==> src/rtl/scalar_add_ctrl_if.sv <==
// Host register bus for scalar_add_ctrl: single-cycle write/read strobes,
// a registered read return with its valid pulse, and the level interrupt.
interface scalar_add_ctrl_if #(
  parameter int WIDTH = 32
);
  logic             host_wr;
  logic             host_rd;
  logic [2:0]       host_addr;
  logic [WIDTH-1:0] host_wdata;
  logic [WIDTH-1:0] host_rdata;
  logic             host_rvalid;
  logic             irq;

  modport master (
    output host_wr, host_rd, host_addr, host_wdata,
    input  host_rdata, host_rvalid, irq
  );

  modport slave (
    input  host_wr, host_rd, host_addr, host_wdata,
    output host_rdata, host_rvalid, irq
  );
endinterface

==> src/rtl/scalar_add_ctrl.sv <==
// Register-mapped scalar adder: host writes A/B and a start bit, a small FSM
// runs the add over LAT cycles, and the host polls STATUS/Y/CYCLES.
module scalar_add_ctrl #(
  parameter int               WIDTH    = 32,
  parameter int               LAT      = 2,
  parameter logic [WIDTH-1:0] ID_VALUE = WIDTH'(32'h5CA1_0ADD)
) (
  input logic              clock,
  input logic              reset,
  scalar_add_ctrl_if.slave host
);

  localparam int CNT_W = (LAT > 1) ? $clog2(LAT) : 1;

  typedef enum logic [1:0] {
    S_IDLE,
    S_LOAD,
    S_ADD,
    S_WRITE
  } state_t;

  state_t             state_q, state_d;
  logic [CNT_W-1:0]   cnt_q, cnt_d;
  logic               irq_en_q, irq_en_d;
  logic               busy_q, busy_d;
  logic               done_q, done_d;
  logic               carry_q, carry_d;
  logic [WIDTH-1:0]   a_q, a_d;
  logic [WIDTH-1:0]   b_q, b_d;
  logic [WIDTH-1:0]   op_a_q, op_a_d;
  logic [WIDTH-1:0]   op_b_q, op_b_d;
  logic [WIDTH-1:0]   y_q, y_d;
  logic [WIDTH-1:0]   cycles_q, cycles_d;
  logic [WIDTH-1:0]   rdata_q, rdata_d;
  logic               rvalid_q, rvalid_d;

  logic [WIDTH-1:0]   rd_mux;
  logic [WIDTH:0]     sum;
  logic               wr_ctrl, wr_status, wr_a, wr_b, idle;

  assign sum       = {1'b0, op_a_q} + {1'b0, op_b_q};
  assign idle      = (state_q == S_IDLE);
  assign wr_ctrl   = host.host_wr && (host.host_addr == 3'd0);
  assign wr_status = host.host_wr && (host.host_addr == 3'd1);
  assign wr_a      = host.host_wr && (host.host_addr == 3'd2);
  assign wr_b      = host.host_wr && (host.host_addr == 3'd3);

  // Read mux sees only current register values, so a same-cycle write is not visible.
  always_comb begin
    rd_mux = '0;
    case (host.host_addr)
      3'd0:    rd_mux = {{(WIDTH-2){1'b0}}, irq_en_q, 1'b0};
      3'd1:    rd_mux = {{(WIDTH-3){1'b0}}, carry_q, done_q, busy_q};
      3'd2:    rd_mux = a_q;
      3'd3:    rd_mux = b_q;
      3'd4:    rd_mux = y_q;
      3'd5:    rd_mux = cycles_q;
      3'd6:    rd_mux = ID_VALUE;
      default: rd_mux = '0;
    endcase
  end

  always_comb begin
    state_d  = state_q;
    cnt_d    = cnt_q;
    irq_en_d = irq_en_q;
    busy_d   = busy_q;
    done_d   = done_q;
    carry_d  = carry_q;
    a_d      = a_q;
    b_d      = b_q;
    op_a_d   = op_a_q;
    op_b_d   = op_b_q;
    y_d      = y_q;
    cycles_d = cycles_q;
    rdata_d  = rdata_q;
    rvalid_d = host.host_rd;

    if (host.host_rd) rdata_d = rd_mux;

    if (wr_ctrl)                        irq_en_d = host.host_wdata[1];
    if (wr_status && host.host_wdata[1]) done_d  = 1'b0;
    if (wr_a && idle)                   a_d      = host.host_wdata;
    if (wr_b && idle)                   b_d      = host.host_wdata;

    // FSM assignments come after the host writes so LOAD/WRITE override a W1C.
    case (state_q)
      S_IDLE: begin
        if (wr_ctrl && host.host_wdata[0]) state_d = S_LOAD;
      end
      S_LOAD: begin
        op_a_d   = a_q;
        op_b_d   = b_q;
        busy_d   = 1'b1;
        done_d   = 1'b0;
        cycles_d = WIDTH'(1);
        cnt_d    = CNT_W'(LAT - 1);
        state_d  = S_ADD;
      end
      S_ADD: begin
        cycles_d = cycles_q + WIDTH'(1);
        if (cnt_q == '0) state_d = S_WRITE;
        else             cnt_d   = cnt_q - CNT_W'(1);
      end
      S_WRITE: begin
        y_d      = sum[WIDTH-1:0];
        carry_d  = sum[WIDTH];
        done_d   = 1'b1;
        busy_d   = 1'b0;
        cycles_d = cycles_q + WIDTH'(1);
        state_d  = S_IDLE;
      end
      default: state_d = S_IDLE;
    endcase
  end

  always_ff @(posedge clock) begin
    if (reset) begin
      state_q  <= S_IDLE;
      cnt_q    <= '0;
      irq_en_q <= 1'b0;
      busy_q   <= 1'b0;
      done_q   <= 1'b0;
      carry_q  <= 1'b0;
      a_q      <= '0;
      b_q      <= '0;
      op_a_q   <= '0;
      op_b_q   <= '0;
      y_q      <= '0;
      cycles_q <= '0;
      rdata_q  <= '0;
      rvalid_q <= 1'b0;
    end else begin
      state_q  <= state_d;
      cnt_q    <= cnt_d;
      irq_en_q <= irq_en_d;
      busy_q   <= busy_d;
      done_q   <= done_d;
      carry_q  <= carry_d;
      a_q      <= a_d;
      b_q      <= b_d;
      op_a_q   <= op_a_d;
      op_b_q   <= op_b_d;
      y_q      <= y_d;
      cycles_q <= cycles_d;
      rdata_q  <= rdata_d;
      rvalid_q <= rvalid_d;
    end
  end

  assign host.host_rdata  = rdata_q;
  assign host.host_rvalid = rvalid_q;
  assign host.irq         = done_q & irq_en_q;

endmodule
==> src/flat_wrapper.sv <==
// flat-port wrapper written by rule: the top's interface ports become plain ports
module scalar_add_ctrl_flat 
#(
  parameter int               WIDTH    = 32,
  parameter int               LAT      = 2,
  parameter logic [WIDTH-1:0] ID_VALUE = WIDTH'(32'h5CA1_0ADD)
)
  (clock, reset, host_host_wr, host_host_rd, host_host_addr, host_host_wdata, host_host_rdata, host_host_rvalid, host_irq);
  scalar_add_ctrl_if #(.WIDTH(WIDTH)) host_i ();
  input logic clock;
  input logic reset;
  input wire logic [$bits(host_i.host_wr)-1:0] host_host_wr;
  input wire logic [$bits(host_i.host_rd)-1:0] host_host_rd;
  input wire logic [$bits(host_i.host_addr)-1:0] host_host_addr;
  input wire logic [$bits(host_i.host_wdata)-1:0] host_host_wdata;
  output wire logic [$bits(host_i.host_rdata)-1:0] host_host_rdata;
  output wire logic [$bits(host_i.host_rvalid)-1:0] host_host_rvalid;
  output wire logic [$bits(host_i.irq)-1:0] host_irq;
  assign host_i.host_wr = host_host_wr;
  assign host_i.host_rd = host_host_rd;
  assign host_i.host_addr = host_host_addr;
  assign host_i.host_wdata = host_host_wdata;
  assign host_host_rdata = host_i.host_rdata;
  assign host_host_rvalid = host_i.host_rvalid;
  assign host_irq = host_i.irq;
  scalar_add_ctrl #(.WIDTH(WIDTH), .LAT(LAT), .ID_VALUE(ID_VALUE)) u_core (.clock(clock), .reset(reset), .host(host_i));
endmodule
==> config.mk <==
export PLATFORM = ihp-sg13g2
export DESIGN_NAME = scalar_add_ctrl_flat
export DESIGN_NICKNAME = d
export VERILOG_FILES = /design/src/rtl/scalar_add_ctrl_if.sv /design/src/rtl/scalar_add_ctrl.sv /design/src/flat_wrapper.sv
export SDC_FILE = /design/constraint.sdc
export NUM_CORES = 1
export LEC_CHECK = 0
export BUFFER_PORTS_ARGS = -buffer_cell sg13g2_buf_2
export CORE_UTILIZATION = 50
export CTS_CLUSTER_SIZE = 8
export DETAILED_ROUTE_END_ITERATION = 10
export PLACE_DENSITY = 0.78
export SLEW_MARGIN = 5
export SYNTH_ARGS = -nofsm -noshare
export SYNTH_HDL_FRONTEND = slang
export SYNTH_SLANG_ARGS = --single-unit
==> constraint.sdc <==
create_clock -name clock -period 2.6 [get_ports clock]
set_input_delay 0.65 -clock clock [delete_from_list [all_inputs] [get_ports clock]]
set_output_delay 0.65 -clock clock [all_outputs]
set_load 0.01 [all_outputs]
# Word-level counts from Yosys, hierarchy flattened

Cells that the tools add are included.

Register bits: 232
Bits of input ports: 39
Output and inout port bits: 34
Word-level logic and storage cells: 55

Add/subtract/negate cells: 3
Equality and inequality tests: 11
Muxes and demuxes: 10
Bitwise gates (word level): 1
Reduce and logical (&&, ||, !) cells: 16

Operators by type and width:

| operator                | count |
|---|---|
| $pmux W32 S7            | 1 |
| $pmux W32 S2            | 1 |
| $add A32 B32 Y33        | 1 |
| $add A32 B1 Y32 const B | 1 |
| $eq A3 B3 Y1 const B    | 3 |
| $logic_and A1 B1 Y1     | 8 |
| $pmux W2 S4             | 1 |
| $eq A3 B2 Y1 const B    | 2 |
| $pmux W1 S2             | 3 |
| $reduce_bool A2 Y1      | 3 |
| $eq A2 B2 Y1 const B    | 2 |
| $mux W2                 | 2 |
| $ne A2 B2 Y1 const B    | 2 |
| $eq A3 B1 Y1 const B    | 1 |
| $logic_not A3 Y1        | 1 |
| $reduce_bool A3 Y1      | 1 |
| $eq A2 B1 Y1 const B    | 1 |
| $logic_not A2 Y1        | 1 |
| $mux W1                 | 2 |
| $reduce_and A2 Y1       | 1 |
| $reduce_or A2 Y1        | 1 |
| $and A1 B1 Y1           | 1 |
| $sub A1 B1 Y1 const B   | 1 |

# Logic depth before layout (Yosys ltp)

Gate-level depths: netlist of the first run.

Depth after elaboration: 5
Gate-level depth with buffers: 14
Depth with buffers taken out: 10

# Worst setup path after synthesis of the first run

Ideal clock, no wire load.

Path type: register -> register
Start point: register u_core.cycles_q[0]
End point: register u_core.cycles_q[29]
Library setup time: 122 ps
Arrival time: 2,056 ps
Required time: 2,478 ps
Slack: 422 ps
Stages on the path, launching flop included: 15
Buffers on the path: 4
Period minus slack after synthesis: 2,178 ps
Path through: dfrbpq_1 -> buf_8 -> and4_1 -> buf_8 -> and4_1 -> buf_8 -> nand3_1 -> nor4_2 -> and4_1 -> buf_8 -> nand4_1 -> nor2_2 -> nand4_1 -> nand4_1 -> o21ai_1

Longest elaborated chain between the ends: 2

Ends and longest elaborated chain:

| item                     | RTL line                                       | RTL |
|---|---|---|
| start: declaration       | scalar_add_ctrl.sv:33                          | `logic [WIDTH-1:0] cycles_q, cycles_d;` |
| start signal: assignment | scalar_add_ctrl.sv:145                         | `cycles_q <= cycles_d;` |
| $add A32 B1 Y32          | scalar_add_ctrl.sv:101, scalar_add_ctrl.sv:110 |  |
| $pmux W32 S2             | scalar_add_ctrl.sv:87                          | `case (state_q)` |

Every way passes these cells.
A chain may end at the register's enable or synchronous reset.

# Worst setup path in the final report of the first run

Start point: register u_core.op_b_q[0]
End point: register u_core.carry_q

Longest elaborated chain between the ends: 1

Ends and longest elaborated chain:

| item                     | RTL line               | RTL |
|---|---|---|
| start: declaration       | scalar_add_ctrl.sv:31  | `logic [WIDTH-1:0] op_b_q, op_b_d;` |
| start signal: assignment | scalar_add_ctrl.sv:143 | `op_b_q <= op_b_d;` |
| $add A32 B32 Y33         | scalar_add_ctrl.sv:41  | `assign sum = {1'b0, op_a_q} + {1'b0, op_b_q};` |
| end signal: assignment   | scalar_add_ctrl.sv:139 | `carry_q <= carry_d;` |
| end: declaration         | scalar_add_ctrl.sv:27  | `logic carry_q, carry_d;` |

Every way passes these cells.

==> reports/metrics.yaml, run 1 <==
synth:
  yosys.area.top_type: "dfrbpq_1"
  synth_top_area_share_pct: 48.7
  ys_seq_elements: 232
  yosys-top-cells-area: "dfrbpq_1, nand2_1, a21oi_1"
  syn_avg_cell_area_um2: 15.0
  synthCells: 1553
  synth.distinct_cells: 35
  ys.flop_type: "dfrbpq_1"
  synth_warnings: 1
  synthesis.area_um2: 23300
  seq_area_frac_synth_pct: 48.7
route:
  drc_errors: 0
  ant_nets: 0
  first_iter_violations: 672
  wl_um: 47600
  post_drt_wl_per_cell_um: 25.1
  via_per_inst: 5.93
  num_vias: 11200
  dr.pass1.iters: 5
floorplanning:
  row_count: 56
  die_x_um: 251
  io_pins: 73
  core-area_um2: 45600
  die-area_um2: 63000
  start_util_pct: 51.2
  tapCellCount: 0
  die_h_um: 251
clocking:
  insertion_delay_ps: 300
  ctsResizeCount: 0
  cts_buffers: 38
  cts_buffer_depth: 3
  clkSinkCount: 232
  cts_tree: "done"
  cts_root_buffer: "buf_8"
  cts_setup_buffers: 0
  hold_buffers: 0
  cts.clk_slew.worst_paths_ps: 30
  h-tree-depth: 3
final_layout:
  num_antenna_cells: 0
  syn_to_final_growth_pct: 16.9
  drive_above_1_share_pct: 6.60
  final_core_util_pct: 59.8
  nets: 1933
critical_path:
  start_kind: "flop"
  cpPeakStageDelay_ps: 380
  crit_chain: "nand2_1 -> o21ai_1 -> a21o_1 -> a22oi_1 -> a21o_1 -> a221oi_1 -> nor4_1 -> nor4_1 -> o21ai_1 -> a221oi_1"
  end_kind: "flop"
  critical_path_class: "flop to flop"
  worstPathMaxFanout: 7
  r2r_slack_ps: 190
  crit_slowest_cell: "a221oi_1"
  required_ps: 2750
  cp.arrival_ps: 2560
power:
  pwr-share-comb_pct: 3.7
  seqPwrFrac_pct: 59.1
  p_leak_nw: 1270
  power.share.switching_pct: 15.5
  fin_total_pwr_mw: 8.33
  power_frac_clock_pct: 37.2
  vdd_drop_max_uv: 12300
  p_per_area_nw_per_um2: 305
  power_switching_mw: 1.29
  p_int_mw: 7.04
global_routing:
  grt_pass1_wl_um: 74600
  globalRouteOverflowTotal: 0
  antenna_found_initial: 0
  grt_pass1_vias: 11100
  grt_max_degree: 9
  grt.total_usage_pct: 9.97
min_path:
  hp-class: "flop to flop"
sta:
  slew_violations: 0
  fin_crit_sh_pct: 92.7
  grt_setup_unrepaired: "no"
  layout_setup_ws_ps: 190
  tns_ps: 0
  max_freq_mhz: 415
  slew_headroom_pct: 81.5
  final_hold_viol_count: 0
  fin_skew_ps: 14.0
  setup_viol: 0
  worst_slew_pin_slew_ps: 464
  hold_slack_ps: 295
  drv_fanout: 0
  period_minus_slack_ps: 2410
run:
  drv_cap: 0
placement:
  pre_cts_slack_ps: 271
  port_buffers: 72
  dp_hpwl_um: 38000
  gp_congestion: 0.465
outcome:
  status: "finished clean"
[metal layers]
layer   up-vias  part of all wire [%]  global-route usage (%)  wire (um)
Metal2     5045                    50                    24.2      24000
Metal5        -                 0.036                       0         17
Metal3      313                    45                    16.3      21600
Metal1     5870                     -                       -          -
Metal4        2                   4.2                   0.172       2020
[power by group through the flow]
| stage | sequential (mW) | clock (mW) | combinational, mW |
|---|---|---|---|
| 2_1_floorplan | 4.96 | 0 | 0.182 |
| 3_3_place_gp | 4.96 | 0 | 0.297 |
| 3_5_place_dp | 4.96 | 0 | 0.302 |
| 4_1_cts | 4.92 | 3.11 | 0.304 |
| 5_1_grt | 4.93 | 3.24 | 0.349 |
| 6_report | 4.92 | 3.09 | 0.312 |
[cell usage after synthesis (2+ instances only)]
master	instances
a21o_1	14
a21oi_1	229
a221oi_1	17
a22oi_1	51
and2_1	20
and3_1	4
and4_1	7
buf_1	139
buf_2	2
buf_8	4
dfrbpq_1	232
inv_1	30
mux2_1	41
nand2_1	374
nand2b_1	15
nand3_1	32
nand3b_1	9
nand4_1	13
nor2_1	97
nor2b_1	12
nor3_1	26
nor4_1	10
o21ai_1	72
or2_1	28
or3_1	6
xnor2_1	38
xor2_1	23
[registers in the layout (all words and copies together) (netlist names)]
signal                   cells
u_core.op_b_q               32
u_core.a_q                  32
u_core.host.host_rvalid      1
u_core.b_q                  32
u_core.y_q                  32
u_core.cnt_q                 1
u_core.cycles_q             32
u_core.op_a_q               32
u_core.done_q                1
u_core.state_q               2
u_core.irq_en_q              1
u_core.busy_q                1
u_core.host.host_rdata      32
u_core.carry_q               1
[worst paths after layout]
check                         from  cells after the start             end
setup / recovery  u_core.op_b_q[0]                     10  u_core.carry_q
hold / removal       u_core.y_q[5]                      2   u_core.y_q[5]
setup reg to reg  u_core.op_b_q[0]                     10  u_core.carry_q
hold reg to reg      u_core.y_q[5]                      2   u_core.y_q[5]
[cells in the final DEF (no fill, tap or decap), drive strengths merged]
| cell type | count |
|---|---|
| a21o | 14 |
| nand3 | 32 |
| nand2b | 15 |
| a22oi | 51 |
| mux2 | 42 |
| and2 | 20 |
| nand3b | 9 |
| o21ai | 72 |
| buf | 257 |
| and3 | 4 |
| nand4 | 13 |
| inv | 30 |
| xor2 | 23 |
| nor2 | 98 |
| nor4 | 11 |
| dfrbpq | 232 |
| and4 | 7 |
| nor2b | 12 |
| a221oi | 17 |
| or2 | 29 |
| tiehi | 232 |
| nand2 | 374 |
| mux4 | 1 |
| nor3 | 27 |
| or3 | 6 |
| a21oi | 229 |
| xnor2 | 38 |
[final cells by class]
cell class | instances | area (um^2)
tie | 232 | 1680
fill | 2438 | 18300
timing repair buffer | 216 | 1730
multi-input combinational | 1144 | 10700
sequential | 232 | 11400
clock buffer | 41 | 1660
inverter | 30 | 163
[stage by stage]
step | instances | area (um^2)
floorplan | 1784 | 25000
global placement | 1854 | 25600
detailed placement | 1854 | 25600
CTS | 1895 | 27300
global route | 1895 | 27300
finish | 1895 | 27300
[worst max-delay path, delay by kind of cell, from the launching register on]
kind,cells,cell delay (ps)
DFF,1,200
AOI/OAI and AO/OA,7,1520
and+or+nand+nor,3,550
[cell families (layout without fill, tap and decap cells)]
| family | count (synthesis) | after routing | synth area share (%) |
|---|---|---|---|
| AND/OR/NAND/NOR | 657 | 657 | 22.6 |
| AO/OA/AOI/OAI | 383 | 383 | 15.9 |
| flip-flops | 232 | 232 | 48.7 |
| buffers and inverters | 176 | 287 | 5.56 |
| XOR/XNOR | 61 | 61 | 3.79 |
| multiplexers | 43 | 43 | 3.44 |
| other | 1 | 232 | 0.0311 |
Note: power is estimated with default switching activity, not from simulation.
==> run 2: changes to the inputs <==
Settings changed: CAP_MARGIN set to 10, CELL_PAD_IN_SITES_DETAIL_PLACEMENT set to 1, CELL_PAD_IN_SITES_GLOBAL_PLACEMENT set to 2, CORE_UTILIZATION 50 to 41, PLACE_DENSITY 0.78 to 0.92.
==> run 2 against run 1 <==
Compared with the run above:
- combinational power rose by 4%
- non-clock buffer count is 10 lower
- sequential power about the same
- register-to-register slack worse by 80 ps
- wire length is 15% higher
- global-route usage is 0.60 points lower
- first-iteration DRC count shrank 17%
- largest power group unchanged
==> reports/metrics.yaml, run 2 (synthesized netlist as in run 1, its figures left out) <==
sta:
  fin_crit_sh_pct: 95.8
  grt_setup_unrepaired: "no"
  max_freq_mhz: 401
  final_hold_viol_count: 0
  fin_skew_ps: 9.22
  setup_viol: 0
  worst_slew_pin_slew_ps: 600
  slew_headroom_pct: 76.1
  layout_setup_ws_ps: 108
  drv_fanout: 0
  tns_ps: 0
  slew_violations: 0
  period_minus_slack_ps: 2490
critical_path:
  cp.arrival_ps: 2620
  required_ps: 2730
  worstPathMaxFanout: 7
  start_kind: "flop"
  end_kind: "flop"
  critical_path_class: "flop to flop"
  r2r_slack_ps: 110
global_routing:
  grt.total_usage_pct: 9.37
  grt_pass1_wl_um: 83600
  globalRouteOverflowTotal: 0
  grt_max_degree: 9
  antenna_found_initial: 0
  grt_pass1_vias: 11700
floorplanning:
  start_util_pct: 41.8
  tapCellCount: 0
  die_x_um: 274
  die-area_um2: 74900
  row_count: 62
  die_h_um: 274
  io_pins: 73
  core-area_um2: 55800
route:
  post_drt_wl_per_cell_um: 29.0
  ant_nets: 0
  num_vias: 11200
  wl_metal3_um: 24600
  via_per_inst: 5.96
  drc_errors: 0
  metal2Wirelength_um: 29000
  wl_metal4_um: 1060
  first_iter_violations: 559
  wl_um: 54600
  dr.pass1.iters: 5
clocking:
  insertion_delay_ps: 300
  cts_tree: "done"
  cts_buffers: 38
  ctsResizeCount: 0
  cts_root_buffer: "buf_8"
  h-tree-depth: 3
  clkSinkCount: 232
  cts.clk_slew.worst_paths_ps: 30
  cts_setup_buffers: 0
  cts_buffer_depth: 3
  hold_buffers: 0
placement:
  pre_cts_slack_ps: 235
  port_buffers: 72
  gp_congestion: 0.479
  dpl.cell_count: 1844
  dp_hpwl_um: 43100
final_layout:
  nets: 1923
  final_common_cell: "nand2_1"
  num_antenna_cells: 0
  drive_above_1_share_pct: 7.06
  mostFrequentLayoutCells: "nand2_1, dfrbpq_1, tiehi"
  syn_to_final_growth_pct: 16.7
  stdcell_count: 1885
min_path:
  hp-class: "flop to flop"
power:
  p_leak_nw: 1720
  vdd_drop_max_uv: 19900
  p_per_area_nw_per_um2: 308
outcome:
  status: "finished clean"
run:
  drv_cap: 0
run 2: final timing paths:
kind,start,endpoint,depth (start not counted)
max,u_core.op_a_q[0],u_core.carry_q,10
min,u_core.y_q[29],u_core.y_q[29],2
max reg2reg,u_core.op_a_q[0],u_core.carry_q,10
min reg2reg,u_core.y_q[29],u_core.y_q[29],2
run 2: through the flow:
step	hold slack [ps]	instance area, um^2	power [mW]	util [%]
final	296	27200	8.40	48.8
after CTS	295	27200	8.42	48.8
after floorplan	273	25000	5.14	-
after global placement	283	25600	5.27	45.8
after detailed placement	289	25600	5.28	45.8
after global routing	309	27200	8.60	48.8
run 2: where the power goes:
group | switching (mW) | internal, mW
Combinational | 0.224 | 0.0999
Sequential | 0.0271 | 4.90
Clock | 1.11 | 2.04
Total | 1.36 | 7.04
run 2: layer usage:
layer,track usage (%),part of all wire [%]
Metal2,23.0,53
Metal3,15.2,45
Metal4,0.0682,1.9
Metal5,0,0
run 2: area by class of cell:
type,instances,area (um^2)
multi-input cells,1144,10700
inverters,30,163
flip-flops and latches,232,11400
fillers,3889,28600
tie cells,232,1680
repair buffers,206,1690
clock buffers,41,1660
run 2: worst max-delay path, stage by stage (launching register included):
cell and delay, ps:
dfrbpq_1 200, nand2_1 100, o21ai_1 220, a21o_1 250
a22oi_1 170, a21o_1 240, a221oi_1 440, nor4_1 150
nor4_1 270, o21ai_1 110, a221oi_1 180
==> run 3: changes to the inputs <==
Settings changed: PLACE_DENSITY 0.92 to not set, PLACE_DENSITY_LB_ADDON set to 0.25.
==> run 3 against run 2 <==
Compared with the run above:
- die area stayed put
- register-to-register slack better by 160 ps
- fmax is 6.9% higher
- wire length is 3.1% lower
- via count is 2.9% lower
- largest cell class unchanged
- design area is 0.11% lower
- combinational power is 2% lower
- final cell count hardly changed
- sequential share of layout area hardly changed
- hold slack worse by 2.2 ps
- critical path type unchanged
- clock skew is 2.3 ps lower
==> reports/metrics.yaml, run 3 (synthesized netlist as in run 1, its figures left out) <==
outcome:
  status: "finished clean"
critical_path:
  cp_top_family: "simple AND/OR/NAND/NOR gates"
  worstPathMaxFanout: 6
  r2r_slack_ps: 270
  r2r_cells: 10
  start_kind: "flop"
  r2r_start: "u_core.cycles_q[0]"
  critical_path_class: "flop to flop"
  r2r-end: "u_core.cycles_q[29]"
  crit_slowest_cell: "nand4_1"
  cpPeakStageDelay_ps: 280
  crit_chain: "and4_1 -> and4_1 -> nand3_1 -> nor4_2 -> and4_1 -> nand4_1 -> nor2_2 -> nand4_1 -> nand4_1 -> o21ai_1"
  path_buf_inv: 0
  end_kind: "flop"
  cp.arrival_ps: 2510
  required_ps: 2780
final_layout:
  final_core_util_pct: 48.8
  mostFrequentLayoutCells: "nand2_1, dfrbpq_1, tiehi"
  final_common_cell: "nand2_1"
  nets: 1924
  stdcell_count: 1886
  drive_above_1_share_pct: 6.79
  syn_to_final_growth_pct: 16.5
  num_antenna_cells: 0
clocking:
  cts.clk_slew.worst_paths_ps: 30
  cts_root_buffer: "buf_8"
  hold_buffers: 0
  ctsResizeCount: 0
  insertion_delay_ps: 300
  cts_buffer_depth: 3
  h-tree-depth: 3
  cts_setup_buffers: 0
  clkSinkCount: 232
  cts_buffers: 38
  cts_tree: "done"
global_routing:
  grt_pass1_wl_um: 81100
  metal4_usage_pct: 0
  grt-busiest-layer: "Metal2"
  antenna_found_initial: 0
  use_metal3_pct: 15.7
  grt_pass1_vias: 11700
  use_metal2_pct: 21.4
  globalRouteOverflowTotal: 0
  grt.total_usage_pct: 9.15
  grt_max_degree: 9
floorplanning:
  die-area_um2: 74900
  start_util_pct: 41.8
  die_h_um: 274
  io_pins: 73
  die_x_um: 274
  tapCellCount: 0
  core-area_um2: 55800
  row_count: 62
sta:
  fin_skew_ps: 6.93
  period_minus_slack_ps: 2330
  final_hold_viol_count: 0
  fin_crit_sh_pct: 89.6
  max_freq_mhz: 429
  grt_setup_unrepaired: "no"
  setup_viol: 0
  drv_fanout: 0
  slew_violations: 0
  tns_ps: 0
  worst_slew_pin_slew_ps: 489
  slew_headroom_pct: 80.5
power:
  p_leak_nw: 1720
  p_per_area_nw_per_um2: 309
  vdd_drop_max_uv: 5870
  fin_total_pwr_mw: 8.40
run:
  drv_cap: 0
min_path:
  hp-start: "u_core.y_q[8]"
  hold_path_end: "u_core.y_q[8]"
  min_path_cells: 2
  hp-class: "flop to flop"
route:
  ant_nets: 0
  post_drt_wl_per_cell_um: 28.1
  num_vias: 10900
  first_iter_violations: 500
  wl_um: 52900
  dr.pass1.iters: 4
  via_per_inst: 5.78
  drc_errors: 0
placement:
  port_buffers: 72
  gp_congestion: 0.480
  dpl.cell_count: 1844
  dp_hpwl_um: 42100
## run 3: stage by stage
stage          worst slack (ps)  hold slack (ps)  cell area [um^2]
6_report                    269              294             27200
5_1_grt                     103              314             27200
4_1_cts                     271              296             27200
3_5_place_dp                294              289             25500
3_3_place_gp                317              281             25500
2_1_floorplan               422              273             25000
## run 3: per-layer routing
layer / wire length [um] / part of all wire, %
Metal2: 27500 / 52
Metal3: 24900 / 47
Metal4: 502 / 0.95
Metal5: 17 / 0.032
## run 3: worst register-to-register path, stage by stage (launching register included)
cell	delay [ps]
dfrbpq_1	240
and4_1	260
and4_1	260
nand3_1	240
nor4_2	190
and4_1	260
nand4_1	280
nor2_2	170
nand4_1	180
nand4_1	90
o21ai_1	50
## run 3: worst max-delay path by stage
stage / start / endpoint / slack [ps] / cells after the start
3_5_place_dp: u_core.op_a_q[10] / u_core.carry_q / 290 / 10
2_1_floorplan: u_core.cycles_q[0] / u_core.cycles_q[29] / 420 / 14
5_1_grt: u_core.cycles_q[0] / u_core.cycles_q[29] / 100 / 10
4_1_cts: u_core.op_b_q[10] / u_core.carry_q / 270 / 10
6_report: u_core.cycles_q[0] / u_core.cycles_q[29] / 270 / 10
3_3_place_gp: u_core.cycles_q[0] / u_core.cycles_q[29] / 320 / 10
## run 3: cell type report
cell class / instances / area (um^2)
inverter: 30 / 163
clock buffer: 41 / 1660
multi-input combinational: 1144 / 10700
fill: 3925 / 28600
sequential: 232 / 11400
tie: 232 / 1680
timing repair buffer: 207 / 1660
## run 3: report_power, final
part,internal [mW],switching (mW)
Clock,2.04,1.12
Sequential,4.90,0.0250
Combinational,0.0980,0.219
Total,7.03,1.36
